This design was run with a modified .lib file in place of the original IHP SG13G2 PDK's. Gate delays, capacitances and power were changed (see the excerpt below), so these are not the results of the original IHP SG13G2. The PDK's .lef, .gds and wire RC files are unchanged.

==> src/rtl/interrupt_priority_control.sv <==
// Multi-source IRQ front end: edge-latched pending bits, ICT qualification, arbitration, one offer at a time.
// Latency: edge -> pending +1 cycle -> grant/offer +2 cycles; held off by iEXCEPTION_LOCK in IDLE. Option: IRQ_CTRL_LEVEL_FILTER_EN.
`ifndef IRQ_NUM_INVALID_VECT
`define IRQ_NUM_INVALID_VECT 7'h7F
`endif

module interrupt_priority_control #(
    parameter int P_IRQ_SOURCES = 8,
    parameter int P_EXT_BASE    = 4
) (
    input  logic                     iCLOCK,
    input  logic                     inRESET,
    input  logic                     iRESET_SYNC,
    input  logic                     iICT_VALID,
    input  logic [5:0]               iICT_ENTRY,
    input  logic                     iICT_CONF_MASK,
    input  logic                     iICT_CONF_VALID,
    input  logic [1:0]               iICT_CONF_LEVEL,
    input  logic [1:0]               iPSR_IRQ_LEVEL,
    input  logic [P_IRQ_SOURCES-1:0] iEXT_REQ,
    output logic [P_IRQ_SOURCES-1:0] oEXT_ACK,
    input  logic                     iEXCEPTION_LOCK,
    output logic                     oEXCEPTION_ACTIVE,
    output logic [6:0]               oEXCEPTION_IRQ_NUM,
    output logic [31:0]              oEXCEPTION_IRQ_FI0R,
    input  logic                     iEXCEPTION_IRQ_ACK
);

    typedef enum logic {ST_IDLE, ST_WAIT} state_t;

    state_t                   state_q, state_d;
    logic [P_IRQ_SOURCES-1:0] req_q, req_d;
    logic [P_IRQ_SOURCES-1:0] pend_q, pend_d;
    logic [P_IRQ_SOURCES-1:0] ack_q, ack_d;
    logic [P_IRQ_SOURCES-1:0] valid_q, valid_d;
    logic [P_IRQ_SOURCES-1:0] mask_q, mask_d;
    logic [6:0]               num_q, num_d;
    logic [5:0]               fi0r_q, fi0r_d;

    logic                     cand_any;
    logic                     sel_inv;
    logic [P_IRQ_SOURCES-1:0] sel_oh;
    logic [5:0]               sel_entry;

`ifdef IRQ_CTRL_LEVEL_FILTER_EN
    logic [1:0] level_q [P_IRQ_SOURCES];
    logic [1:0] level_d [P_IRQ_SOURCES];
`else
    logic unused_level;
    assign unused_level = ^{iPSR_IRQ_LEVEL, iICT_CONF_LEVEL};
`endif

    // Rank = {invalid, level}; strict '>' while scanning upward keeps the lowest index on ties.
    always_comb begin : arb
        logic       inv;
        logic       elig;
        logic [2:0] rank;
        logic [2:0] best_rank;
        inv       = 1'b0;
        elig      = 1'b0;
        rank      = '0;
        best_rank = '0;
        cand_any  = 1'b0;
        sel_inv   = 1'b0;
        sel_oh    = '0;
        sel_entry = '0;
        for (int k = 0; k < P_IRQ_SOURCES; k++) begin
            inv  = pend_q[k] && !valid_q[k];
`ifdef IRQ_CTRL_LEVEL_FILTER_EN
            elig = pend_q[k] && valid_q[k] && mask_q[k] && (level_q[k] > iPSR_IRQ_LEVEL);
            rank = {inv, level_q[k]};
`else
            elig = pend_q[k] && valid_q[k] && mask_q[k];
            rank = {inv, 2'b00};
`endif
            if ((inv || elig) && (!cand_any || rank > best_rank)) begin
                cand_any  = 1'b1;
                best_rank = rank;
                sel_inv   = inv;
                sel_oh    = '0;
                sel_oh[k] = 1'b1;
                sel_entry = 6'(k + P_EXT_BASE);
            end
        end
    end

    always_comb begin
        mask_d = mask_q;
`ifdef IRQ_CTRL_LEVEL_FILTER_EN
        level_d = level_q;
`endif
        for (int k = 0; k < P_IRQ_SOURCES; k++) begin
            if (iICT_VALID && iICT_ENTRY == 6'(k + P_EXT_BASE)) begin
                mask_d[k] = iICT_CONF_MASK;
`ifdef IRQ_CTRL_LEVEL_FILTER_EN
                level_d[k] = iICT_CONF_LEVEL;
`endif
            end
        end
    end

    always_comb begin
        state_d = state_q;
        req_d   = iEXT_REQ;
        pend_d  = pend_q;
        ack_d   = '0;
        num_d   = num_q;
        fi0r_d  = fi0r_q;
        valid_d = valid_q;
        for (int k = 0; k < P_IRQ_SOURCES; k++) begin
            if (iICT_VALID && iICT_ENTRY == 6'(k + P_EXT_BASE)) begin
                valid_d[k] = iICT_CONF_VALID;
            end
        end
        case (state_q)
            ST_IDLE: begin
                if (cand_any && !iEXCEPTION_LOCK) begin
                    state_d = ST_WAIT;
                    ack_d   = sel_oh;
                    pend_d  = pend_q & ~sel_oh;
                    if (sel_inv) begin
                        num_d  = `IRQ_NUM_INVALID_VECT;
                        fi0r_d = sel_entry;
                    end else begin
                        num_d  = {1'b0, sel_entry};
                        fi0r_d = '0;
                    end
                end
            end
            default: begin
                if (iEXCEPTION_IRQ_ACK) begin
                    state_d = ST_IDLE;
                end
            end
        endcase
        pend_d = pend_d | (iEXT_REQ & ~req_q);
        // Edge history clears to all-ones so a line held high across reset is not a new request.
        if (iRESET_SYNC) begin
            state_d = ST_IDLE;
            req_d   = '1;
            pend_d  = '0;
            ack_d   = '0;
            num_d   = '0;
            fi0r_d  = '0;
            valid_d = '0;
        end
    end

    always_ff @(posedge iCLOCK or negedge inRESET) begin
        if (!inRESET) begin
            state_q <= ST_IDLE;
            req_q   <= '1;
            pend_q  <= '0;
            ack_q   <= '0;
            num_q   <= '0;
            fi0r_q  <= '0;
            valid_q <= '0;
        end else begin
            state_q <= state_d;
            req_q   <= req_d;
            pend_q  <= pend_d;
            ack_q   <= ack_d;
            num_q   <= num_d;
            fi0r_q  <= fi0r_d;
            valid_q <= valid_d;
        end
    end

    always_ff @(posedge iCLOCK) begin
        mask_q <= mask_d;
`ifdef IRQ_CTRL_LEVEL_FILTER_EN
        level_q <= level_d;
`endif
    end

    assign oEXT_ACK            = ack_q;
    assign oEXCEPTION_ACTIVE   = (state_q == ST_WAIT) && !iEXCEPTION_IRQ_ACK;
    assign oEXCEPTION_IRQ_NUM  = (state_q == ST_WAIT) ? num_q : 7'd0;
    assign oEXCEPTION_IRQ_FI0R = (state_q == ST_WAIT) ? {26'd0, fi0r_q} : 32'd0;

endmodule

==> config.mk <==
export PLATFORM = ihp-sg13g2
export DESIGN_NAME = interrupt_priority_control
export DESIGN_NICKNAME = d
export VERILOG_FILES = /design/src/rtl/interrupt_priority_control.sv
export SDC_FILE = /design/constraint.sdc
export NUM_CORES = 1
export LEC_CHECK = 0
export ABC_AREA = 0
export BUFFER_PORTS_ARGS = -buffer_cell sg13g2_buf_2
export CAP_MARGIN = 10
export CELL_PAD_IN_SITES_DETAIL_PLACEMENT = 0
export CELL_PAD_IN_SITES_GLOBAL_PLACEMENT = 1
export CORE_ASPECT_RATIO = 0.8
export CORE_UTILIZATION = 38
export CTS_CLUSTER_SIZE = 8
export DETAILED_ROUTE_END_ITERATION = 16
export GPL_ROUTABILITY_DRIVEN = 0
export HOLD_SLACK_MARGIN = 0.02
export LIB_FILES = /design/modified/sg13g2_stdcell_typ_1p20V_25C.lib
export PLACE_DENSITY_LB_ADDON = 0.1
export SYNTH_ARGS = -nofsm -noshare
export SYNTH_HDL_FRONTEND = slang
export SYNTH_SLANG_ARGS = --single-unit
==> constraint.sdc <==
create_clock -name iCLOCK -period 1.7 [get_ports iCLOCK]
set_input_delay 0.17 -clock iCLOCK [delete_from_list [all_inputs] [get_ports iCLOCK]]
set_output_delay 0.17 -clock iCLOCK [all_outputs]
set_load 0.03 [all_outputs]
==> ihp-sg13g2_excerpts/config.mk <==
# From ihp-sg13g2/config.mk (excerpt)
# A value set with ?= is a default, which the design's own settings replace.
export DONT_USE_CELLS += \
sg13g2_lgcp_1 \
sg13g2_sighold \
sg13g2_slgcp_1 \
sg13g2_dfrbp_2
export IO_PLACER_V ?= Metal2
export IO_PLACER_H ?= Metal3
export MIN_ROUTING_LAYER    ?= Metal2
export MAX_ROUTING_LAYER    ?= Metal5
==> ihp-sg13g2_excerpts/tech.lef <==
# From ihp-sg13g2/lef/sg13g2_tech.lef (excerpt)
LAYER Metal1
  TYPE ROUTING ;
  DIRECTION HORIZONTAL ;
  PITCH 0.42 ;
  WIDTH 0.16 ;
END Metal1
LAYER Metal2
  TYPE ROUTING ;
  DIRECTION VERTICAL ;
  PITCH 0.48 ;
  WIDTH 0.20 ;
END Metal2
LAYER Metal3
  TYPE ROUTING ;
  DIRECTION HORIZONTAL ;
  PITCH 0.42 ;
  WIDTH 0.20 ;
END Metal3
LAYER Metal4
  TYPE ROUTING ;
  DIRECTION VERTICAL ;
  PITCH 0.48 ;
  WIDTH 0.20 ;
END Metal4
LAYER Metal5
  TYPE ROUTING ;
  DIRECTION HORIZONTAL ;
  PITCH 0.42 ;
  WIDTH 0.20 ;
END Metal5
# From ihp-sg13g2/lef/sg13g2_stdcell.lef (excerpt)
SITE CoreSite
  CLASS CORE ;
  SIZE 0.48 BY 3.78 ;
END CoreSite
==> ihp-sg13g2_excerpts/setRC.tcl <==
# From ihp-sg13g2/setRC.tcl (excerpt)
# kohm/um and pF/um, for estimates until the routed wires are extracted.
set_layer_rc -layer Metal2 -resistance 2.53519E-03 -capacitance 1.69121E-04
set_layer_rc -layer Metal3 -resistance 1.54329E-03 -capacitance 1.82832E-04
set_layer_rc -layer Metal4 -resistance 6.31424E-04 -capacitance 1.66454E-04
set_layer_rc -layer Metal5 -resistance 6.84051E-04 -capacitance 8.57431E-05
set_wire_rc -signal -resistance 2.07259E-03 -capacitance 1.73072E-04
set_wire_rc -clock -resistance 2.48603E-03 -capacitance 1.44812E-04
==> ihp-sg13g2_excerpts/modified/cells.lib <==
/* Modified .lib (not the original IHP SG13G2 values) */
/* An excerpt, not the whole library; the values are the modified ones that the flow read. Cells:
   for some kinds of gate, the type with the most total area after synthesis of the first run. Some
   cells of the worst setup path after synthesis of the first run are included. Some of that path's
   arcs have their delay table, with only the index points near the path's slews and loads. Of an
   arc's conditions, only those that set its delay on the path are kept. The other tables are
   samples, cut to their first index points. Other cells, attributes and tables are omitted. */
/* /design/modified/sg13g2_stdcell_typ_1p20V_25C.lib (modified) */
library (sg13g2_stdcell_typ_1p20V_25C) {
  delay_model : table_lookup;
  capacitive_load_unit (1,pf);
  leakage_power_unit : "1pW";
  time_unit : "1ns";
  voltage_unit : "1V";
  input_threshold_pct_fall : 50;
  input_threshold_pct_rise : 50;
  nom_voltage : 1.2;
  output_threshold_pct_fall : 50;
  output_threshold_pct_rise : 50;
  slew_lower_threshold_pct_fall : 20;
  slew_lower_threshold_pct_rise : 20;
  slew_upper_threshold_pct_fall : 80;
  slew_upper_threshold_pct_rise : 80;
  power_lut_template (POWER_7x7ds1) {
    variable_1 : input_transition_time;
    variable_2 : total_output_net_capacitance;
  }
  lu_table_template (TIMING_DELAY_7x7ds1) {
    variable_1 : input_net_transition;
    variable_2 : total_output_net_capacitance;
  }
  power_lut_template (passive_POWER_7x1ds1) {
    variable_1 : input_transition_time;
  }
  cell (sg13g2_a21oi_1) {
    area : 9.072;
    cell_leakage_power : 244.981;
    pin (Y) {
      direction : "output";
      function : "!((A1*A2)+B1)";
    }
    pin (A1) {
      direction : "input";
      capacitance : 0.00262211;
    }
    pin (A2) {
      direction : "input";
      capacitance : 0.00265306;
    }
    pin (B1) {
      direction : "input";
      capacitance : 0.00250411;
    }
  }
  cell (sg13g2_a22oi_1) {
    area : 10.8486;
    pin (Y) {
      direction : "output";
      function : "!((A1*A2)+(B1*B2))";
      timing () {
        related_pin : "B1";
        timing_sense : negative_unate;
        timing_type : combinational;
        when : "(A1 * !A2)";
        cell_rise (TIMING_DELAY_7x7ds1) {
          index_1 ("0.0186, 0.0966");
          index_2 ("0.001, 0.0234");
          values ( \
            "0.0535915, 0.177928", \
            "0.082338, 0.211713" \
          );
        }
      }
    }
    pin (A1) {
      direction : "input";
      capacitance : 0.00270014;
    }
    pin (A2) {
      direction : "input";
      capacitance : 0.00269325;
    }
    pin (B1) {
      direction : "input";
      capacitance : 0.00264295;
    }
    pin (B2) {
      direction : "input";
      capacitance : 0.00262339;
    }
  }
  cell (sg13g2_and2_1) {
    area : 9.072;
    cell_leakage_power : 209.167;
    pin (X) {
      direction : "output";
      function : "(A*B)";
      timing () {
        related_pin : "A";
        timing_sense : positive_unate;
        timing_type : combinational;
        cell_rise (TIMING_DELAY_7x7ds1) {
          index_1 ("0.0186, 0.0966");
          index_2 ("0.001, 0.0234");
          values ( \
            "0.0643086, 0.13103", \
            "0.0955326, 0.163198" \
          );
        }
      }
    }
    pin (A) {
      direction : "input";
      capacitance : 0.00233916;
    }
    pin (B) {
      direction : "input";
      capacitance : 0.00233323;
    }
  }
  cell (sg13g2_buf_1) {
    area : 7.2576;
    cell_leakage_power : 180.92;
    pin (X) {
      direction : "output";
      function : "A";
      internal_power () {
        related_pin : "A";
        rise_power (POWER_7x7ds1) {
          index_1 ("0.0186, 0.0966, 0.174");
          index_2 ("0.001, 0.0234, 0.039");
          values ( \
            "0.00531441, 0.00569571, 0.00568592", \
            "0.00506204, 0.00537457, 0.005446", \
            "0.00509737, 0.00532664, 0.00533466" \
          );
        }
      }
    }
    pin (A) {
      direction : "input";
      capacitance : 0.00208232;
    }
  }
  cell (sg13g2_buf_2) {
    area : 9.072;
    pin (X) {
      direction : "output";
      function : "A";
      timing () {
        related_pin : "A";
        timing_sense : positive_unate;
        timing_type : combinational;
        cell_rise (TIMING_DELAY_7x7ds1) {
          index_1 ("0.0966, 0.174");
          index_2 ("0.001, 0.0468");
          values ( \
            "0.0822874, 0.144956", \
            "0.103605, 0.167578" \
          );
        }
      }
    }
    pin (A) {
      direction : "input";
      capacitance : 0.00240972;
    }
  }
  cell (sg13g2_dfrbpq_1) {
    area : 48.9888;
    cell_leakage_power : 1046.56;
    pin (Q) {
      direction : "output";
      function : "IQ";
      timing () {
        related_pin : "CLK";
        timing_sense : non_unate;
        timing_type : rising_edge;
        cell_fall (TIMING_DELAY_7x7ds1) {
          index_1 ("0.0186, 0.0966, 0.174");
          index_2 ("0.001, 0.0234");
          values ( \
            "0.249942, 0.338771", \
            "0.310868, 0.399902", \
            "0.351827, 0.440813" \
          );
        }
      }
    }
    pin (CLK) {
      direction : "input";
      capacitance : 0.00232653;
      internal_power () {
        rise_power (passive_POWER_7x1ds1) {
          index_1 ("0.0186, 0.0966, 0.174");
          values ( \
            "0.00894791, 0.00863501, 0.00865639" \
          );
        }
      }
    }
    pin (D) {
      direction : "input";
      capacitance : 0.00119248;
    }
    pin (RESET_B) {
      direction : "input";
      capacitance : 0.00427279;
    }
    ff (IQ,IQN) {
      clear : "RESET_B'";
      clocked_on : "CLK";
      next_state : "D";
    }
  }
  cell (sg13g2_inv_1) {
    area : 5.4432;
    cell_leakage_power : 131.047;
    pin (Y) {
      direction : "output";
      function : "!(A)";
      timing () {
        related_pin : "A";
        timing_sense : negative_unate;
        timing_type : combinational;
        cell_rise (TIMING_DELAY_7x7ds1) {
          index_1 ("0.0186, 0.0966, 0.174");
          index_2 ("0.001, 0.0234, 0.039");
          values ( \
            "0.0236494, 0.0976314, 0.147358", \
            "0.0458084, 0.146486, 0.198193", \
            "0.0568782, 0.185185, 0.242923" \
          );
        }
      }
    }
    pin (A) {
      direction : "input";
      capacitance : 0.00246601;
    }
  }
  cell (sg13g2_mux2_1) {
    area : 18.144;
    cell_leakage_power : 514.849;
    pin (X) {
      direction : "output";
      function : "(!S*A0)+(S*A1)";
      timing () {
        related_pin : "A0";
        timing_sense : positive_unate;
        timing_type : combinational;
        cell_rise (TIMING_DELAY_7x7ds1) {
          index_1 ("0.0186, 0.0966, 0.174");
          index_2 ("0.001, 0.0234");
          values ( \
            "0.0940926, 0.1782", \
            "0.136389, 0.220893", \
            "0.165171, 0.250739" \
          );
        }
      }
    }
    pin (A0) {
      direction : "input";
      capacitance : 0.00230786;
    }
    pin (A1) {
      direction : "input";
      capacitance : 0.00239423;
    }
    pin (S) {
      direction : "input";
      capacitance : 0.00419176;
    }
  }
  cell (sg13g2_nand2_1) {
    area : 7.2576;
    cell_leakage_power : 147.055;
    pin (Y) {
      direction : "output";
      function : "!(A*B)";
    }
    pin (A) {
      direction : "input";
      capacitance : 0.00305909;
    }
    pin (B) {
      direction : "input";
      capacitance : 0.00315681;
    }
  }
  cell (sg13g2_nand2_2) {
    area : 10.8864;
    pin (Y) {
      direction : "output";
      function : "!(A*B)";
      timing () {
        related_pin : "B";
        timing_sense : negative_unate;
        timing_type : combinational;
        cell_fall (TIMING_DELAY_7x7ds1) {
          index_1 ("0.0186, 0.0966");
          index_2 ("0.001, 0.0468");
          values ( \
            "0.0469557, 0.186459", \
            "0.0802977, 0.238214" \
          );
        }
      }
    }
    pin (A) {
      direction : "input";
      capacitance : 0.00592712;
    }
    pin (B) {
      direction : "input";
      capacitance : 0.00605592;
    }
  }
  cell (sg13g2_nand2b_2) {
    area : 14.5152;
    pin (Y) {
      direction : "output";
      function : "!(!A_N*B)";
      timing () {
        related_pin : "A_N";
        timing_sense : positive_unate;
        timing_type : combinational;
        cell_fall (TIMING_DELAY_7x7ds1) {
          index_1 ("0.0186, 0.0966, 0.174");
          index_2 ("0.001, 0.0468");
          values ( \
            "0.117899, 0.263526", \
            "0.171342, 0.317283", \
            "0.207955, 0.355692" \
          );
        }
      }
    }
    pin (A_N) {
      direction : "input";
      capacitance : 0.00233166;
    }
    pin (B) {
      direction : "input";
      capacitance : 0.0059526;
    }
  }
  cell (sg13g2_nor2_1) {
    area : 7.2576;
    cell_leakage_power : 142.628;
    pin (Y) {
      direction : "output";
      function : "!(A+B)";
      internal_power () {
        related_pin : "B";
        rise_power (POWER_7x7ds1) {
          index_1 ("0.0186, 0.0966");
          index_2 ("0.001, 0.0234, 0.039");
          values ( \
            "0.00240467, 0.00285444, 0.00285714", \
            "0.00231487, 0.00258177, 0.00262" \
          );
        }
      }
    }
    pin (A) {
      direction : "input";
      capacitance : 0.00273661;
    }
    pin (B) {
      direction : "input";
      capacitance : 0.00262715;
    }
  }
  cell (sg13g2_nor2b_2) {
    area : 12.7008;
    pin (Y) {
      direction : "output";
      function : "!(A+!B_N)";
      timing () {
        related_pin : "B_N";
        timing_sense : positive_unate;
        timing_type : combinational;
        cell_rise (TIMING_DELAY_7x7ds1) {
          index_1 ("0.0186, 0.0966");
          index_2 ("0.001, 0.0468");
          values ( \
            "0.0832707, 0.226821", \
            "0.123579, 0.267255" \
          );
        }
      }
    }
    pin (A) {
      direction : "input";
      capacitance : 0.00510449;
    }
    pin (B_N) {
      direction : "input";
      capacitance : 0.00241242;
    }
  }
  cell (sg13g2_o21ai_1) {
    area : 9.072;
    cell_leakage_power : 202.624;
    pin (Y) {
      direction : "output";
      function : "!((A1+A2)*B1)";
      timing () {
        related_pin : "A1";
        timing_sense : negative_unate;
        timing_type : combinational;
        cell_rise (TIMING_DELAY_7x7ds1) {
          index_1 ("0.174, 0.3294");
          index_2 ("0.001, 0.0234");
          values ( \
            "0.183353, 0.456862", \
            "0.22569, 0.538579" \
          );
        }
      }
    }
    pin (A1) {
      direction : "input";
      capacitance : 0.00296696;
    }
    pin (A2) {
      direction : "input";
      capacitance : 0.00293973;
    }
    pin (B1) {
      direction : "input";
      capacitance : 0.00282447;
    }
  }
  cell (sg13g2_or2_1) {
    area : 9.072;
    cell_leakage_power : 174.64;
    pin (X) {
      direction : "output";
      function : "(A+B)";
      timing () {
        related_pin : "A";
        timing_sense : positive_unate;
        timing_type : combinational;
        cell_rise (TIMING_DELAY_7x7ds1) {
          index_1 ("0.0186, 0.0966, 0.174");
          index_2 ("0.001, 0.0234");
          values ( \
            "0.060876, 0.132128", \
            "0.101013, 0.17283", \
            "0.126897, 0.199653" \
          );
        }
      }
    }
    pin (A) {
      direction : "input";
      capacitance : 0.00283906;
    }
    pin (B) {
      direction : "input";
      capacitance : 0.00264169;
    }
  }
  cell (sg13g2_tiehi) {
    area : 7.2576;
    cell_leakage_power : 109.164;
    pin (L_HI) {
      direction : "output";
      function : "1";
    }
  }
}
The following results are with the modified .lib, not the original.
# Word-level counts from Yosys, hierarchy flattened
# Cells that the tools add are included.
# totals
regBits	54
input_bits	26
out_inout_bits	48
wordCells	195
# classes
eq_ne	9
mux	69
bitwise_logic	5
n_reduce_logical	83
magnitude_cmp	7
# op_table
op	count
$mux 8	14
$mux 6	11
$logic_and 1x1->1	41
$mux 7	5
$mux 1	29
$mux 3	9
$eq 6x3->1 const B	4
$eq 6x4->1 const B	4
$gt 3x3->1	7
$reduce_bool 2->1	9
$logic_not 1->1	17
$and 8x8->8	2
$not 8->8	2
$logic_or 1x1->1	15
$or 8x8->8	1
$mux 2	1
$ne 2x2->1 const B	1
$reduce_and 2->1	1

# Logic depth before layout (Yosys ltp)
# Gate-level depths: netlist of the first run.
# depth
ltp_word	38
mapped_depth	9
mapped_depth_nobuf	7

# Worst setup path before layout of the first run
# No wires, ideal clock.
# synth_timing
path_kind	reg-to-reg
start	register mask_q[2]
end	register fi0r_q[0]
required_time_ns	1.477
stages_incl_launch_ff	9
setup_time_ns	0.223
setup_slack_ns	0.090
period_less_slack_ns	1.610
n_path_buf	1
arrival_time_ns	1.387
cell_sequence	dfrbpq_1 nand2b_2 a22oi_1 nand3_1 o21ai_1 buf_2 nor2b_2 nand2_2 o21ai_1
# synth_via
elab_chain_len	28
elab_cells_between_ends	53
classes_between	5 x order compare; 27 x mux; 21 x reduce/logical
# synth_rtl
element	line_no	rtl
start, declared	36	logic [P_IRQ_SOURCES-1:0] mask_q, mask_d;
start signal, assigned	170	mask_q <= mask_d;
$logic_and 1x1->1 (*)	73	elig = pend_q[k] && valid_q[k] && mask_q[k];
$logic_or 1x1->1 (*)	76	if ((inv || elig) && (!cand_any || rank > best_rank)) begin
$logic_and 1x1->1 (*)	76	
$mux 3 or $mux 1 (tied branches)	76	
$gt 3x3->1 or $logic_not 1->1 (tied branches)	76	
$logic_or 1x1->1	76	
$logic_and 1x1->1	76	
$mux 3 or $mux 1 (tied branches)	76	
(+12 left out)	n/a	
$gt 3x3->1 or $logic_not 1->1 (tied branches)	76	
$logic_or 1x1->1	76	
$logic_and 1x1->1	76	
$mux 6 or $mux 1 (tied branches)	76	
$mux 6	121	if (sel_inv) begin
$mux 6	117	if (cand_any && !iEXCEPTION_LOCK) begin
$mux 6	115	case (state_q)
$mux 6	138	if (iRESET_SYNC) begin
end signal, assigned	164	fi0r_q <= fi0r_d;
end, declared	38	logic [5:0] fi0r_q, fi0r_d;
# Mark *: on every way between the ends. The rest lies on a longest branch, timed or not. The select of a mux whose other input is x is not followed.
# A chain may end at the register's enable or synchronous reset.

# Worst setup path in the final report of the first run
# layout_timing
start	register valid_q[0]
end	register pend_q[6]
# layout_via
elab_chain_len	38
elab_cells_between_ends	60
classes_between	7 x order compare; 23 x mux; 3 x bitwise; 27 x reduce/logical
# layout_rtl
element	line_no	rtl
start, declared	35	logic [P_IRQ_SOURCES-1:0] valid_q, valid_d;
start signal, assigned	165	valid_q <= valid_d;
$logic_not 1->1 or $logic_and 1x1->1 (tied branches)	68, 73	
$logic_and 1x1->1 (on tied branches)	68, 73	
$logic_or 1x1->1	76	
$mux 3 or $mux 1 (tied branches)	76	
$gt 3x3->1 or $logic_not 1->1 (tied branches)	76	
$logic_or 1x1->1	76	
$logic_and 1x1->1	76	
$mux 3 or $mux 1 (tied branches)	76	
(+23 left out)	n/a	
$mux 8	76	
$not 8->8	120	pend_d = pend_q & ~sel_oh;
$and 8x8->8	120	
$mux 8 (*)	117	
$mux 8 (*)	115	
$or 8x8->8 (*)	136	pend_d = pend_d | (iEXT_REQ & ~req_q);
$mux 8 (*)	138	
via pend_d[6]	33	logic [P_IRQ_SOURCES-1:0] pend_q, pend_d;
end signal, assigned	161	pend_q <= pend_d;
end, declared	33	
# The timed path passes the listed nets; every way through them passes the cells marked *.

# The excerpt's cells in the synthesized netlist of the first run
# synth_cell_usage
cell_type	count	area_um2
dfrbpq_1	50	2449.4
buf_1	35	254.0
nor2_1	27	196.0
mux2_1	10	181.4
nand2_1	25	181.4
a21oi_1	18	163.3
and2_1	15	136.1
o21ai_1	15	136.1
inv_1	15	81.6
a22oi_1	6	65.1
or2_1	4	36.3
nand2b_2	1	14.5
nor2b_2	1	12.7
nand2_2	1	10.9
buf_2	1	9.1
tiehi	1	7.3
types not in the excerpt (15)	78	803.8
all cells	303	4739.0

# Slew, load and delay along the worst setup path after synthesis of the first run
# No wires, ideal clock.
# synth_launch
path_kind	reg-to-reg
launch_clk_at_ns	0.0000
# synth_arcs
cell_type	arc	edge_in_out	input_slew_ns	load_pF	cell_delay_ns
dfrbpq_1	CLK -> Q	rise -> fall	0.0000	0.0046	0.2496
nand2b_2	A_N -> Y	fall -> fall	0.0401	0.0074	0.1528
a22oi_1	B1 -> Y	fall -> rise	0.0678	0.0146	0.1492
nand3_1	B -> Y	rise -> fall	0.1534	0.0115	0.2303
o21ai_1	A1 -> Y	fall -> rise	0.1818	0.0024	0.2033
buf_2	A -> X	rise -> rise	0.1248	0.0256	0.1240
nor2b_2	B_N -> Y	rise -> rise	0.0578	0.0138	0.1435
nand2_2	B -> Y	rise -> fall	0.0797	0.0028	0.0789
o21ai_1	B1 -> Y	fall -> rise	0.0444	0.0012	0.0560
# synth_path_end
arrival_time_ns	1.3874
required_time_ns	1.4770
setup_slack_ns	0.0896

The following results are with the modified .lib, not the original.
==> impl_metrics.xml, run 1 <==
<?xml version="1.0" encoding="UTF-8"?>
<metrics>
  <group name="outcome">
    <metric name="status" unit="">finished, final reports clean</metric>
  </group>
  <group name="worst_setup_path">
    <metric name="critical_path.n_buffers_inverters" unit="">2</metric>
    <metric name="timing.critical_path.fanout_max" unit="">3</metric>
    <metric name="crit_path_end_kind" unit="">flop</metric>
    <metric name="critPathTopFamily" unit="">simple AND/OR/NAND/NOR gates</metric>
    <metric name="timing.rr.start" unit="">valid_q[0]$_DFFE_PN0P_</metric>
    <metric name="category_of_the_worst_setup_path_launch_point" unit="">flop</metric>
    <metric name="cpMaxStageDelayCell" unit="">sg13g2_dfrbpq_2</metric>
    <metric name="worstPathCellList" unit="">nand2b_1 &gt; a22oi_1 &gt; buf_1 &gt; nand3_1 &gt; buf_2 &gt; or2_2 &gt; and2_1 &gt; o21ai_1 &gt; a21oi_1</metric>
    <metric name="critical-path-max-stage-delay" unit="ns">0.32</metric>
    <metric name="cp_data_required_time" unit="ns">1.71</metric>
    <metric name="worstSetupStartpoint" unit="">valid_q[0]$_DFFE_PN0P_</metric>
    <metric name="critical_path_arrival" unit="ns">1.63</metric>
    <metric name="critical_path_class" unit="">reg -&gt; reg</metric>
  </group>
  <group name="sta">
    <metric name="finalMaxSlewViolations" unit="">0</metric>
    <metric name="final_setup_violation_count" unit="">0</metric>
    <metric name="final.setup_skew" unit="ns">0.00488</metric>
    <metric name="period_share" unit="">0.956</metric>
    <metric name="fin_ws" unit="ns">0.0752</metric>
    <metric name="timing_worst_slew_pin_value" unit="ns">0.327</metric>
    <metric name="maxSlewHeadroom" unit="">0.869</metric>
    <metric name="timing.fmax" unit="GHz">0.615</metric>
    <metric name="fin_setup_tns" unit="ns">0</metric>
    <metric name="unrepaired_setup_endpoints_after_global_routing" unit="">true</metric>
    <metric name="drv_fanout" unit="">0</metric>
    <metric name="whs" unit="ns">0.0935</metric>
    <metric name="finalWorstPathRequiredPeriod" unit="ns">1.62</metric>
    <metric name="final_hold_viol_count" unit="">0</metric>
  </group>
  <group name="synth">
    <metric name="synthesis.area" unit="sq um">4740</metric>
    <metric name="dominantRegCellSynth" unit="">sg13g2_dfrbpq_1</metric>
    <metric name="synthDominantCellAreaShare" unit="">0.517</metric>
    <metric name="synth_top_cell_by_area" unit="">sg13g2_dfrbpq_1</metric>
    <metric name="synthesis.instances" unit="">303</metric>
    <metric name="synth_seq_area_share" unit="">0.517</metric>
    <metric name="synth_common_cells" unit="">50 x sg13g2_dfrbpq_1, 35 x sg13g2_buf_1, 27 x sg13g2_nor2_1</metric>
    <metric name="synthesis.area_per_instance" unit="sq um">15.6</metric>
    <metric name="synth-seq-cells" unit="">50</metric>
    <metric name="yosysMostFrequentCell" unit="">sg13g2_dfrbpq_1</metric>
    <metric name="yosys_warn_count" unit="">1</metric>
    <metric name="synth_cell_type_count" unit="">31</metric>
    <metric name="synth.top_cells.by_area" unit="">sg13g2_dfrbpq_1 52%, sg13g2_buf_1 5.4%, sg13g2_nor2_1 4.1%, sg13g2_mux2_1 3.8%, sg13g2_nand2_1 3.8%</metric>
  </group>
  <group name="finish">
    <metric name="final_net_count" unit="">455</metric>
    <metric name="n_fill_cell" unit="">759</metric>
    <metric name="layout-drive-gt1-share" unit="">0.203</metric>
    <metric name="antennaDiodeCount" unit="">0</metric>
    <metric name="post-route-util" unit="">0.485</metric>
    <metric name="flow.area_growth_from_synthesis" unit="%">25.1</metric>
  </group>
  <group name="power">
    <metric name="worst_ir_drop_vdd" unit="V">0.00550</metric>
    <metric name="totalPowerFinal" unit="mW">2.17</metric>
    <metric name="cellLeakagePower" unit="nW">775</metric>
    <metric name="powerDensity" unit="nW/um^2">365</metric>
  </group>
  <group name="cts">
    <metric name="cts_root_buf" unit="">sg13g2_buf_4</metric>
    <metric name="maximum_number_of_buffers_from_clock_root_to_sink" unit="">2</metric>
    <metric name="clkTransAtPathRegs" unit="ns">0.04</metric>
    <metric name="ctsHtreeMaxLevel" unit="">3</metric>
    <metric name="cts_tree" unit="">built</metric>
    <metric name="cts.sink_count" unit="">50</metric>
    <metric name="cts.hold.buffers_added" unit="">0</metric>
    <metric name="tritoncts_buffers" unit="">9</metric>
    <metric name="insertion_delay" unit="ns">0.20</metric>
  </group>
  <group name="detailed_routing">
    <metric name="drt-initial-drc-count" unit="">87</metric>
    <metric name="vias" unit="">2232</metric>
    <metric name="drcViolationCount" unit="">0</metric>
    <metric name="ant_nets" unit="">0</metric>
    <metric name="viasPerCell" unit="">5.15</metric>
    <metric name="drtPass1Iterations" unit="">4</metric>
    <metric name="post_drt_wl_per_cell" unit="microns">21.3</metric>
    <metric name="wl" unit="microns">9210</metric>
  </group>
  <group name="grt">
    <metric name="groute.usage.overall" unit="">0.0578</metric>
    <metric name="grt_first_pass_wirelength" unit="microns">14000</metric>
    <metric name="antenna_found_initial" unit="">0</metric>
    <metric name="gr-total-overflow" unit="">0</metric>
    <metric name="pin_count_of_the_biggest_net_entering_global_routing" unit="">9</metric>
    <metric name="first_global_vias" unit="">2358</metric>
  </group>
  <group name="placement">
    <metric name="dp_worst_setup_slack" unit="ns">-0.00328</metric>
    <metric name="detailedPlacementHpwl" unit="microns">7220</metric>
    <metric name="portBuffers" unit="">41</metric>
  </group>
  <group name="min_path">
    <metric name="min-delay-path-class" unit="">in -&gt; reg</metric>
    <metric name="min-delay-start" unit="">iEXT_REQ[2]</metric>
  </group>
  <group name="floorplan">
    <metric name="die_y" unit="microns">135</metric>
    <metric name="die_width" unit="microns">160</metric>
    <metric name="dieArea" unit="sq um">21600</metric>
    <metric name="initial_standard_cell_utilization_of_the_core" unit="">0.388</metric>
    <metric name="floorplan.io_pins" unit="">74</metric>
    <metric name="number_of_well_tap_cells_placed" unit="">0</metric>
    <metric name="core.rowCount" unit="">26</metric>
    <metric name="floorplan.core_area" unit="sq um">12200</metric>
  </group>
  <group name="flow_run">
    <metric name="maxCapViolations" unit="">0</metric>
  </group>
</metrics>
==> metal layers <==
metal   GRT usage  routed length [microns]  part of all wire  up-vias
Metal4          0                       90            0.0098        0
Metal3      0.103                     4440              0.48       19
Metal5          0                        0                 0        -
Metal2      0.131                     4680              0.51      965
Metal1          -                        -                 -     1248
==> path summary, 6_finish.rpt <==
check | to | slack, ns | depth (start not counted)
max reg2reg | pend_q[6]$_DFF_PN0_ | 0.08 | 9
max in group asynchronous | valid_q[0]$_DFFE_PN0P_ | 0.99 | 3
min in group asynchronous | valid_q[4]$_DFFE_PN0P_ | 0.25 | 1
min reg2reg | pend_q[7]$_DFF_PN0_ | 0.43 | 2
max | pend_q[6]$_DFF_PN0_ | 0.08 | 9
min | req_q[2]$_DFF_PN1_ | 0.09 | 2
==> report_power, final <==
part | switching, mW | internal, mW
Combinational | 0.201 | 0.154
Clock | 0.235 | 0.192
Sequential | 0.0202 | 1.36
Total | 0.456 | 1.71
==> cells by family after synthesis <==
logic type | after synthesis | share of synthesized area
other | 2 | 0.00306
AND/OR/NAND/NOR | 141 | 0.261
flip-flops | 50 | 0.517
AO/OA/AOI/OAI | 48 | 0.103
multiplexers | 10 | 0.0383
buffers and inverters | 52 | 0.0777
==> worst register-to-register path, stage by stage (launching register included) <==
cell	delay [ns]
sg13g2_dfrbpq_2	0.32
sg13g2_nand2b_1	0.11
sg13g2_a22oi_1	0.15
sg13g2_buf_1	0.10
sg13g2_nand3_1	0.14
sg13g2_buf_2	0.11
sg13g2_or2_2	0.14
sg13g2_and2_1	0.10
sg13g2_o21ai_1	0.17
sg13g2_a21oi_1	0.08
==> cell usage in the layout, fill, tap and decap left out, types with 2 or more instances in the layout <==
cell	count
sg13g2_buf_1	64
sg13g2_buf_2	51
sg13g2_dfrbpq_1	42
sg13g2_tielo	28
sg13g2_nor2_1	25
sg13g2_nand2_1	22
sg13g2_inv_1	21
sg13g2_nand2b_1	16
sg13g2_a21oi_1	16
sg13g2_and2_1	15
sg13g2_o21ai_1	15
sg13g2_nand3_1	12
sg13g2_nor2b_1	11
sg13g2_nor3_1	11
sg13g2_mux2_1	10
sg13g2_buf_4	9
sg13g2_tiehi	8
sg13g2_dfrbpq_2	8
sg13g2_a22oi_1	6
sg13g2_a21o_1	5
sg13g2_nor2b_2	4
sg13g2_and3_1	4
sg13g2_nand2_2	4
sg13g2_a221oi_1	4
sg13g2_nand4_1	3
sg13g2_or2_1	3
sg13g2_buf_8	3
sg13g2_nand3b_1	2
sg13g2_or2_2	2
sg13g2_nor2_2	2
sg13g2_a21oi_2	2
==> layout make-up <==
type                    count  area, sq um  area share
repair buffers            118          998       0.168
flip-flops and latches     50         2460       0.416
multi-input cells         199         1960       0.331
clock inverters             6         32.7     0.00551
inverters                  15         81.6      0.0138
tie cells                  36          261      0.0441
clock buffers               9          131      0.0220
==> flip-flops by register name, summed over array words and instances (netlist names) <==
name and flops:
fi0r_q 4, mask_q 8, num_q 5, oEXT_ACK 8, pend_q 8, req_q 8, state_q 1, valid_q 8
==> repair_timing <==
action                     in CTS  in global routing
setup endpoints to repair       2                 22
setup buffers                   2                 22
gates resized for setup         2                 28
pin swaps                       1                 24
==> metrics by stage <==
stage / cell area, sq um / cells
6_report: 5930 / 433
5_1_grt: 5930 / 433
4_1_cts: 5660 / 411
3_5_place_dp: 5480 / 394
3_3_place_gp: 5480 / 394
2_1_floorplan: 4990 / 337
(Power assumes the default switching activity.)
==> run 2, diff against run 1 <==
--- a/config.mk
+++ b/config.mk
@@ -8,16 +8,15 @@
 export ABC_AREA = 0
 export BUFFER_PORTS_ARGS = -buffer_cell sg13g2_buf_2
 export CAP_MARGIN = 10
-export CELL_PAD_IN_SITES_DETAIL_PLACEMENT = 0
-export CELL_PAD_IN_SITES_GLOBAL_PLACEMENT = 1
 export CORE_ASPECT_RATIO = 0.8
-export CORE_UTILIZATION = 38
+export CORE_UTILIZATION = 48
 export CTS_CLUSTER_SIZE = 8
 export DETAILED_ROUTE_END_ITERATION = 16
 export GPL_ROUTABILITY_DRIVEN = 0
 export HOLD_SLACK_MARGIN = 0.02
 export LIB_FILES = /design/modified/sg13g2_stdcell_typ_1p20V_25C.lib
-export PLACE_DENSITY_LB_ADDON = 0.1
+export PLACE_DENSITY = 0.77
+export SKIP_CTS_REPAIR_TIMING = 1
 export SYNTH_ARGS = -nofsm -noshare
 export SYNTH_HDL_FRONTEND = slang
 export SYNTH_SLANG_ARGS = --single-unit
The following results are with the modified .lib, not the original.
==> impl_metrics.xml, run 2 (same netlist as run 1, synthesis figures left out) <==
<?xml version="1.0" encoding="UTF-8"?>
<metrics>
  <group name="outcome">
    <metric name="status" unit="">finished, final reports clean</metric>
  </group>
  <group name="grt">
    <metric name="gr-total-overflow" unit="">0</metric>
    <metric name="grt_first_pass_wirelength" unit="microns">13600</metric>
    <metric name="groute.usage.overall" unit="">0.0649</metric>
    <metric name="pin_count_of_the_biggest_net_entering_global_routing" unit="">9</metric>
    <metric name="antenna_found_initial" unit="">0</metric>
    <metric name="first_global_vias" unit="">2327</metric>
  </group>
  <group name="detailed_routing">
    <metric name="vias" unit="">2252</metric>
    <metric name="dr_wl_metal3" unit="microns">4090</metric>
    <metric name="routed.top_layer" unit="">Metal4</metric>
    <metric name="drcViolationCount" unit="">0</metric>
    <metric name="wl" unit="microns">8890</metric>
    <metric name="detailroute.wirelength.metal4" unit="microns">162</metric>
    <metric name="metal2Wirelength" unit="microns">4640</metric>
    <metric name="drt-initial-drc-count" unit="">93</metric>
    <metric name="ant_nets" unit="">0</metric>
    <metric name="drtPass1Iterations" unit="">4</metric>
    <metric name="post_drt_wl_per_cell" unit="microns">21.3</metric>
    <metric name="viasPerCell" unit="">5.39</metric>
  </group>
  <group name="power">
    <metric name="worst_ir_drop_vdd" unit="V">0.00350</metric>
    <metric name="powerDensity" unit="nW/um^2">371</metric>
    <metric name="cellLeakagePower" unit="nW">493</metric>
    <metric name="power.share.switching" unit="">0.209</metric>
    <metric name="internal-power" unit="mW">1.69</metric>
    <metric name="pwr-share-seq" unit="">0.649</metric>
    <metric name="relative_contribution_of_combinational_cells_to_total_power" unit="">0.153</metric>
    <metric name="switchingPower" unit="mW">0.446</metric>
    <metric name="totalPowerFinal" unit="mW">2.13</metric>
    <metric name="p_clk_frac" unit="">0.198</metric>
  </group>
  <group name="cts">
    <metric name="cts_tree" unit="">built</metric>
    <metric name="cts.sink_count" unit="">50</metric>
    <metric name="clkTransAtPathRegs" unit="ns">0.04</metric>
    <metric name="cts_root_buf" unit="">sg13g2_buf_4</metric>
    <metric name="tritoncts_buffers" unit="">9</metric>
    <metric name="insertion_delay" unit="ns">0.20</metric>
    <metric name="ctsHtreeMaxLevel" unit="">3</metric>
    <metric name="maximum_number_of_buffers_from_clock_root_to_sink" unit="">2</metric>
  </group>
  <group name="floorplan">
    <metric name="die_width" unit="microns">146</metric>
    <metric name="die_y" unit="microns">124</metric>
    <metric name="core.rowCount" unit="">23</metric>
    <metric name="initial_standard_cell_utilization_of_the_core" unit="">0.494</metric>
    <metric name="floorplan.io_pins" unit="">74</metric>
    <metric name="dieArea" unit="sq um">18100</metric>
    <metric name="floorplan.core_area" unit="sq um">9600</metric>
    <metric name="number_of_well_tap_cells_placed" unit="">0</metric>
  </group>
  <group name="worst_setup_path">
    <metric name="critical_path.n_buffers_inverters" unit="">1</metric>
    <metric name="worst_r2r_endpoint" unit="">pend_q[4]$_DFF_PN0_</metric>
    <metric name="r2r_setup_slack" unit="ns">0.06</metric>
    <metric name="critical-path-max-stage-delay" unit="ns">0.33</metric>
    <metric name="worstSetupStartpoint" unit="">valid_q[0]$_DFFE_PN0P_</metric>
    <metric name="worstRegToRegCells" unit="">7</metric>
    <metric name="timing.critical_path.fanout_max" unit="">6</metric>
    <metric name="crit_path_end_kind" unit="">flop</metric>
    <metric name="critPathTopFamily" unit="">simple AND/OR/NAND/NOR gates</metric>
    <metric name="cpMaxStageDelayCell" unit="">sg13g2_or4_2</metric>
    <metric name="timing.rr.start" unit="">valid_q[0]$_DFFE_PN0P_</metric>
    <metric name="crit_path_end" unit="">pend_q[4]$_DFF_PN0_</metric>
    <metric name="critical_path_class" unit="">reg -&gt; reg</metric>
    <metric name="worstPathCellList" unit="">buf_4 &gt; nor2b_2 &gt; or4_2 &gt; o21ai_1 &gt; nand4_1 &gt; a22oi_1 &gt; nor2_1</metric>
    <metric name="cp_data_required_time" unit="ns">1.71</metric>
    <metric name="critical_path_arrival" unit="ns">1.66</metric>
    <metric name="critical_path_cell_count" unit="">7</metric>
    <metric name="category_of_the_worst_setup_path_launch_point" unit="">flop</metric>
  </group>
  <group name="sta">
    <metric name="unrepaired_setup_endpoints_after_global_routing" unit="">true</metric>
    <metric name="finalMaxSlewViolations" unit="">0</metric>
    <metric name="final_hold_viol_count" unit="">0</metric>
    <metric name="whs" unit="ns">0.0948</metric>
    <metric name="period_share" unit="">0.965</metric>
    <metric name="final.setup_skew" unit="ns">0.00838</metric>
    <metric name="timing_worst_slew_pin_value" unit="ns">0.303</metric>
    <metric name="finalWorstPathRequiredPeriod" unit="ns">1.64</metric>
    <metric name="final_setup_violation_count" unit="">0</metric>
    <metric name="timing.fmax" unit="GHz">0.610</metric>
    <metric name="maxSlewHeadroom" unit="">0.879</metric>
    <metric name="drv_fanout" unit="">0</metric>
  </group>
  <group name="finish">
    <metric name="layout-drive-gt1-share" unit="">0.179</metric>
    <metric name="layout_commonest_cell" unit="">sg13g2_buf_1</metric>
    <metric name="antennaDiodeCount" unit="">0</metric>
    <metric name="layout_common_cells" unit="">56 x sg13g2_buf_1, 46 x sg13g2_buf_2, 43 x sg13g2_dfrbpq_1</metric>
    <metric name="n_fill_cell" unit="">531</metric>
    <metric name="flow.area_growth_from_synthesis" unit="%">21.3</metric>
    <metric name="final_net_count" unit="">440</metric>
  </group>
  <group name="placement">
    <metric name="portBuffers" unit="">41</metric>
    <metric name="detailedPlacementHpwl" unit="microns">7080</metric>
  </group>
  <group name="min_path">
    <metric name="min-delay-path-class" unit="">in -&gt; reg</metric>
  </group>
  <group name="flow_run">
    <metric name="maxCapViolations" unit="">0</metric>
  </group>
</metrics>
## run 2: worst min path at each step
stage          slack, ns  cells after the start         from                  to
2_1_floorplan       0.25                      1  iEXT_REQ[0]  req_q[0]$_DFF_PN1_
3_3_place_gp        0.31                      2  iEXT_REQ[2]  req_q[2]$_DFF_PN1_
3_5_place_dp        0.31                      2  iEXT_REQ[4]  req_q[4]$_DFF_PN1_
4_1_cts             0.09                      2  iEXT_REQ[4]  req_q[4]$_DFF_PN1_
5_1_grt             0.07                      2  iEXT_REQ[4]  req_q[4]$_DFF_PN1_
6_report            0.09                      2  iEXT_REQ[4]  req_q[4]$_DFF_PN1_
## run 2: cell type report
cell class,instances,area (sq um),share of cell area
Clock buffer,9,131,0.0227
Clock inverter,6,32.7,0.00568
Inverter,15,81.6,0.0142
Multi-Input combinational cell,199,1940,0.338
Sequential cell,50,2460,0.428
Tie cell,36,261,0.0455
Timing Repair Buffer,103,838,0.146
## run 2: per-layer routing
metal   GRT usage  vias up
Metal4          0        0
Metal5          0        -
Metal1          -     1221
Metal3      0.114       34
Metal2      0.149      997
## run 2: power by group through the flow
stage	combinational (mW)	sequential [mW]	clock (mW)
after CTS	0.304	1.38	0.434
after detailed placement	0.304	1.40	0
after global routing	0.360	1.39	0.482
after global placement	0.298	1.40	0
after floorplan	0.214	1.39	0
final	0.326	1.38	0.422
## run 2: per-stage QoR
| step | instance area, sq um | setup WS, ns | TNS, ns | util | std cells |
|---|---|---|---|---|---|
| final | 5750 | 0.0596 | 0 | 0.599 | 418 |
| after global routing | 5750 | -0.0644 | -0.365 | 0.599 | 418 |
| after CTS | 5550 | -0.0309 | -0.0309 | 0.578 | 399 |
| after detailed placement | 5380 | -0.0123 | -0.0123 | 0.561 | 384 |
| after global placement | 5380 | 0.0846 | 0 | 0.561 | 384 |
| after floorplan | 4990 | 0.0896 | 0 | - | 337 |
==> run 3, diff against run 2 <==
--- a/config.mk
+++ b/config.mk
@@ -9,13 +9,13 @@
 export BUFFER_PORTS_ARGS = -buffer_cell sg13g2_buf_2
 export CAP_MARGIN = 10
 export CORE_ASPECT_RATIO = 0.8
-export CORE_UTILIZATION = 48
+export CORE_UTILIZATION = 55
 export CTS_CLUSTER_SIZE = 8
 export DETAILED_ROUTE_END_ITERATION = 16
 export GPL_ROUTABILITY_DRIVEN = 0
 export HOLD_SLACK_MARGIN = 0.02
 export LIB_FILES = /design/modified/sg13g2_stdcell_typ_1p20V_25C.lib
-export PLACE_DENSITY = 0.77
+export PLACE_DENSITY = 0.83
 export SKIP_CTS_REPAIR_TIMING = 1
 export SYNTH_ARGS = -nofsm -noshare
 export SYNTH_HDL_FRONTEND = slang
==> constraint.sdc (replaced) <==
create_clock -name iCLOCK -period 2.05 [get_ports iCLOCK]
set_input_delay 0.205 -clock iCLOCK [delete_from_list [all_inputs] [get_ports iCLOCK]]
set_output_delay 0.205 -clock iCLOCK [all_outputs]
set_load 0.03 [all_outputs]
The following results are with the modified .lib, not the original.
==> impl_metrics.xml, run 3 (same netlist as run 1, synthesis figures left out) <==
<?xml version="1.0" encoding="UTF-8"?>
<metrics>
  <group name="finish">
    <metric name="antennaDiodeCount" unit="">0</metric>
    <metric name="layout_common_cells" unit="">50 x sg13g2_dfrbpq_1, 41 x sg13g2_buf_2, 28 x sg13g2_tielo</metric>
    <metric name="final_net_count" unit="">398</metric>
    <metric name="layout_commonest_cell" unit="">sg13g2_dfrbpq_1</metric>
    <metric name="layout-drive-gt1-share" unit="">0.149</metric>
    <metric name="flow.area_growth_from_synthesis" unit="%">13.7</metric>
  </group>
  <group name="outcome">
    <metric name="status" unit="">finished, final reports clean</metric>
  </group>
  <group name="detailed_routing">
    <metric name="metal2Wirelength" unit="microns">4340</metric>
    <metric name="drcViolationCount" unit="">0</metric>
    <metric name="ant_nets" unit="">0</metric>
    <metric name="detailroute.wirelength.metal4" unit="microns">308</metric>
    <metric name="drt-initial-drc-count" unit="">140</metric>
    <metric name="vias" unit="">2143</metric>
    <metric name="drtPass1Iterations" unit="">4</metric>
    <metric name="wl" unit="microns">8310</metric>
    <metric name="viasPerCell" unit="">5.70</metric>
    <metric name="post_drt_wl_per_cell" unit="microns">22.1</metric>
    <metric name="dr_wl_metal3" unit="microns">3660</metric>
  </group>
  <group name="sta">
    <metric name="timing.fmax" unit="GHz">0.543</metric>
    <metric name="drv_fanout" unit="">0</metric>
    <metric name="final_hold_viol_count" unit="">0</metric>
    <metric name="final_setup_violation_count" unit="">0</metric>
    <metric name="fin_setup_tns" unit="ns">0</metric>
    <metric name="timing_worst_slew_pin_value" unit="ns">0.323</metric>
    <metric name="finalWorstPathRequiredPeriod" unit="ns">1.84</metric>
    <metric name="maxSlewHeadroom" unit="">0.871</metric>
    <metric name="period_share" unit="">0.899</metric>
    <metric name="final.setup_skew" unit="ns">0.00505</metric>
    <metric name="unrepaired_setup_endpoints_after_global_routing" unit="">false</metric>
    <metric name="finalMaxSlewViolations" unit="">0</metric>
  </group>
  <group name="worst_setup_path">
    <metric name="critical_path_class" unit="">reg -&gt; reg</metric>
    <metric name="cp_data_required_time" unit="ns">2.03</metric>
    <metric name="timing.critical_path.fanout_max" unit="">5</metric>
    <metric name="critical_path_arrival" unit="ns">1.83</metric>
    <metric name="category_of_the_worst_setup_path_launch_point" unit="">flop</metric>
    <metric name="crit_path_end_kind" unit="">flop</metric>
  </group>
  <group name="min_path">
    <metric name="min-delay-path-class" unit="">in -&gt; reg</metric>
  </group>
  <group name="grt">
    <metric name="first_global_vias" unit="">2225</metric>
    <metric name="grt_first_pass_wirelength" unit="microns">13300</metric>
    <metric name="pin_count_of_the_biggest_net_entering_global_routing" unit="">9</metric>
    <metric name="groute.usage.overall" unit="">0.0710</metric>
    <metric name="antenna_found_initial" unit="">0</metric>
    <metric name="gr-total-overflow" unit="">0</metric>
  </group>
  <group name="power">
    <metric name="switchingPower" unit="mW">0.351</metric>
    <metric name="powerDensity" unit="nW/um^2">322</metric>
    <metric name="worst_ir_drop_vdd" unit="V">0.00378</metric>
    <metric name="totalPowerFinal" unit="mW">1.73</metric>
    <metric name="p_clk_frac" unit="">0.196</metric>
    <metric name="cellLeakagePower" unit="nW">374</metric>
    <metric name="internal-power" unit="mW">1.38</metric>
    <metric name="pwr-share-seq" unit="">0.664</metric>
    <metric name="relative_contribution_of_combinational_cells_to_total_power" unit="">0.140</metric>
    <metric name="power.share.switching" unit="">0.203</metric>
  </group>
  <group name="cts">
    <metric name="ctsHtreeMaxLevel" unit="">3</metric>
    <metric name="tritoncts_buffers" unit="">9</metric>
    <metric name="clkTransAtPathRegs" unit="ns">0.04</metric>
    <metric name="cts_tree" unit="">built</metric>
    <metric name="maximum_number_of_buffers_from_clock_root_to_sink" unit="">2</metric>
    <metric name="cts_root_buf" unit="">sg13g2_buf_4</metric>
    <metric name="insertion_delay" unit="ns">0.19</metric>
    <metric name="cts.sink_count" unit="">50</metric>
  </group>
  <group name="floorplan">
    <metric name="die_y" unit="microns">118</metric>
    <metric name="floorplan.io_pins" unit="">74</metric>
    <metric name="initial_standard_cell_utilization_of_the_core" unit="">0.579</metric>
    <metric name="number_of_well_tap_cells_placed" unit="">0</metric>
    <metric name="die_width" unit="microns">139</metric>
    <metric name="floorplan.core_area" unit="sq um">8190</metric>
    <metric name="core.rowCount" unit="">21</metric>
    <metric name="dieArea" unit="sq um">16400</metric>
  </group>
  <group name="placement">
    <metric name="detailedPlacementHpwl" unit="microns">6780</metric>
    <metric name="portBuffers" unit="">41</metric>
  </group>
  <group name="flow_run">
    <metric name="maxCapViolations" unit="">0</metric>
  </group>
</metrics>
[run 3: cell count changes in the layout (fill, tap and decap cells not counted), sizes merged]
cell,previous run,this run
buf,112,70
[run 3: per-stage QoR]
stage               hold slack, ns   util  cells  area, sq um  setup slack, ns
finish                       0.137  0.658    376         5390            0.207
floorplan                    0.280      -    337         4990            0.440
detailed placement           0.344  0.634    358         5190           0.0467
global placement             0.339  0.634    358         5190            0.113
global route                 0.116  0.658    376         5390           0.0394
CTS                          0.128  0.654    373         5360           0.0102
[run 3: per-layer routing]
layer	vias to the layer above	share of wire	GRT usage
Metal1	1130	-	-
Metal5	-	0	0
Metal3	68	0.44	0.111
Metal4	0	0.037	0.00173
Metal2	945	0.52	0.180
[run 3: worst paths after layout]
check	startpoint	end	slack, ns	depth (start not counted)
min in group asynchronous	inRESET	valid_q[4]$_DFFE_PN0P_	0.31	1
min	iEXT_REQ[0]	req_q[0]$_DFF_PN1_	0.14	2
max reg2reg	valid_q[1]$_DFFE_PN0P_	num_q[2]$_DFFE_PN0P_	0.21	7
min reg2reg	fi0r_q[3]$_DFFE_PN0P_	fi0r_q[3]$_DFFE_PN0P_	0.43	1
max	valid_q[1]$_DFFE_PN0P_	num_q[2]$_DFFE_PN0P_	0.21	7
max in group asynchronous	inRESET	pend_q[5]$_DFF_PN0_	1.33	3
[run 3: power groups by stage]
stage               registers (mW)  clock network (mW)  logic, mW
global placement              1.16                   0      0.228
floorplan                     1.16                   0      0.177
global route                  1.15               0.397      0.270
detailed placement            1.16                   0      0.233
finish                        1.15               0.340      0.242
CTS                           1.15               0.354      0.235
[run 3: final cells by class]
type	count	area [sq um]
fillers	417	2810
clock buffers	9	131
inverters	15	81.6
tie cells	36	261
clock inverters	6	32.7
repair buffers	61	524
multi-input cells	199	1910
flip-flops and latches	50	2450
[run 3: worst max-delay path: stages, from the launching register on]
cell and delay [ns]:
sg13g2_dfrbpq_1 0.37, sg13g2_nor2b_1 0.14, sg13g2_nor4_1 0.31, sg13g2_nand2_1 0.18
sg13g2_nor3_1 0.25, sg13g2_nand2_1 0.20, sg13g2_nor2_1 0.12, sg13g2_a221oi_1 0.08
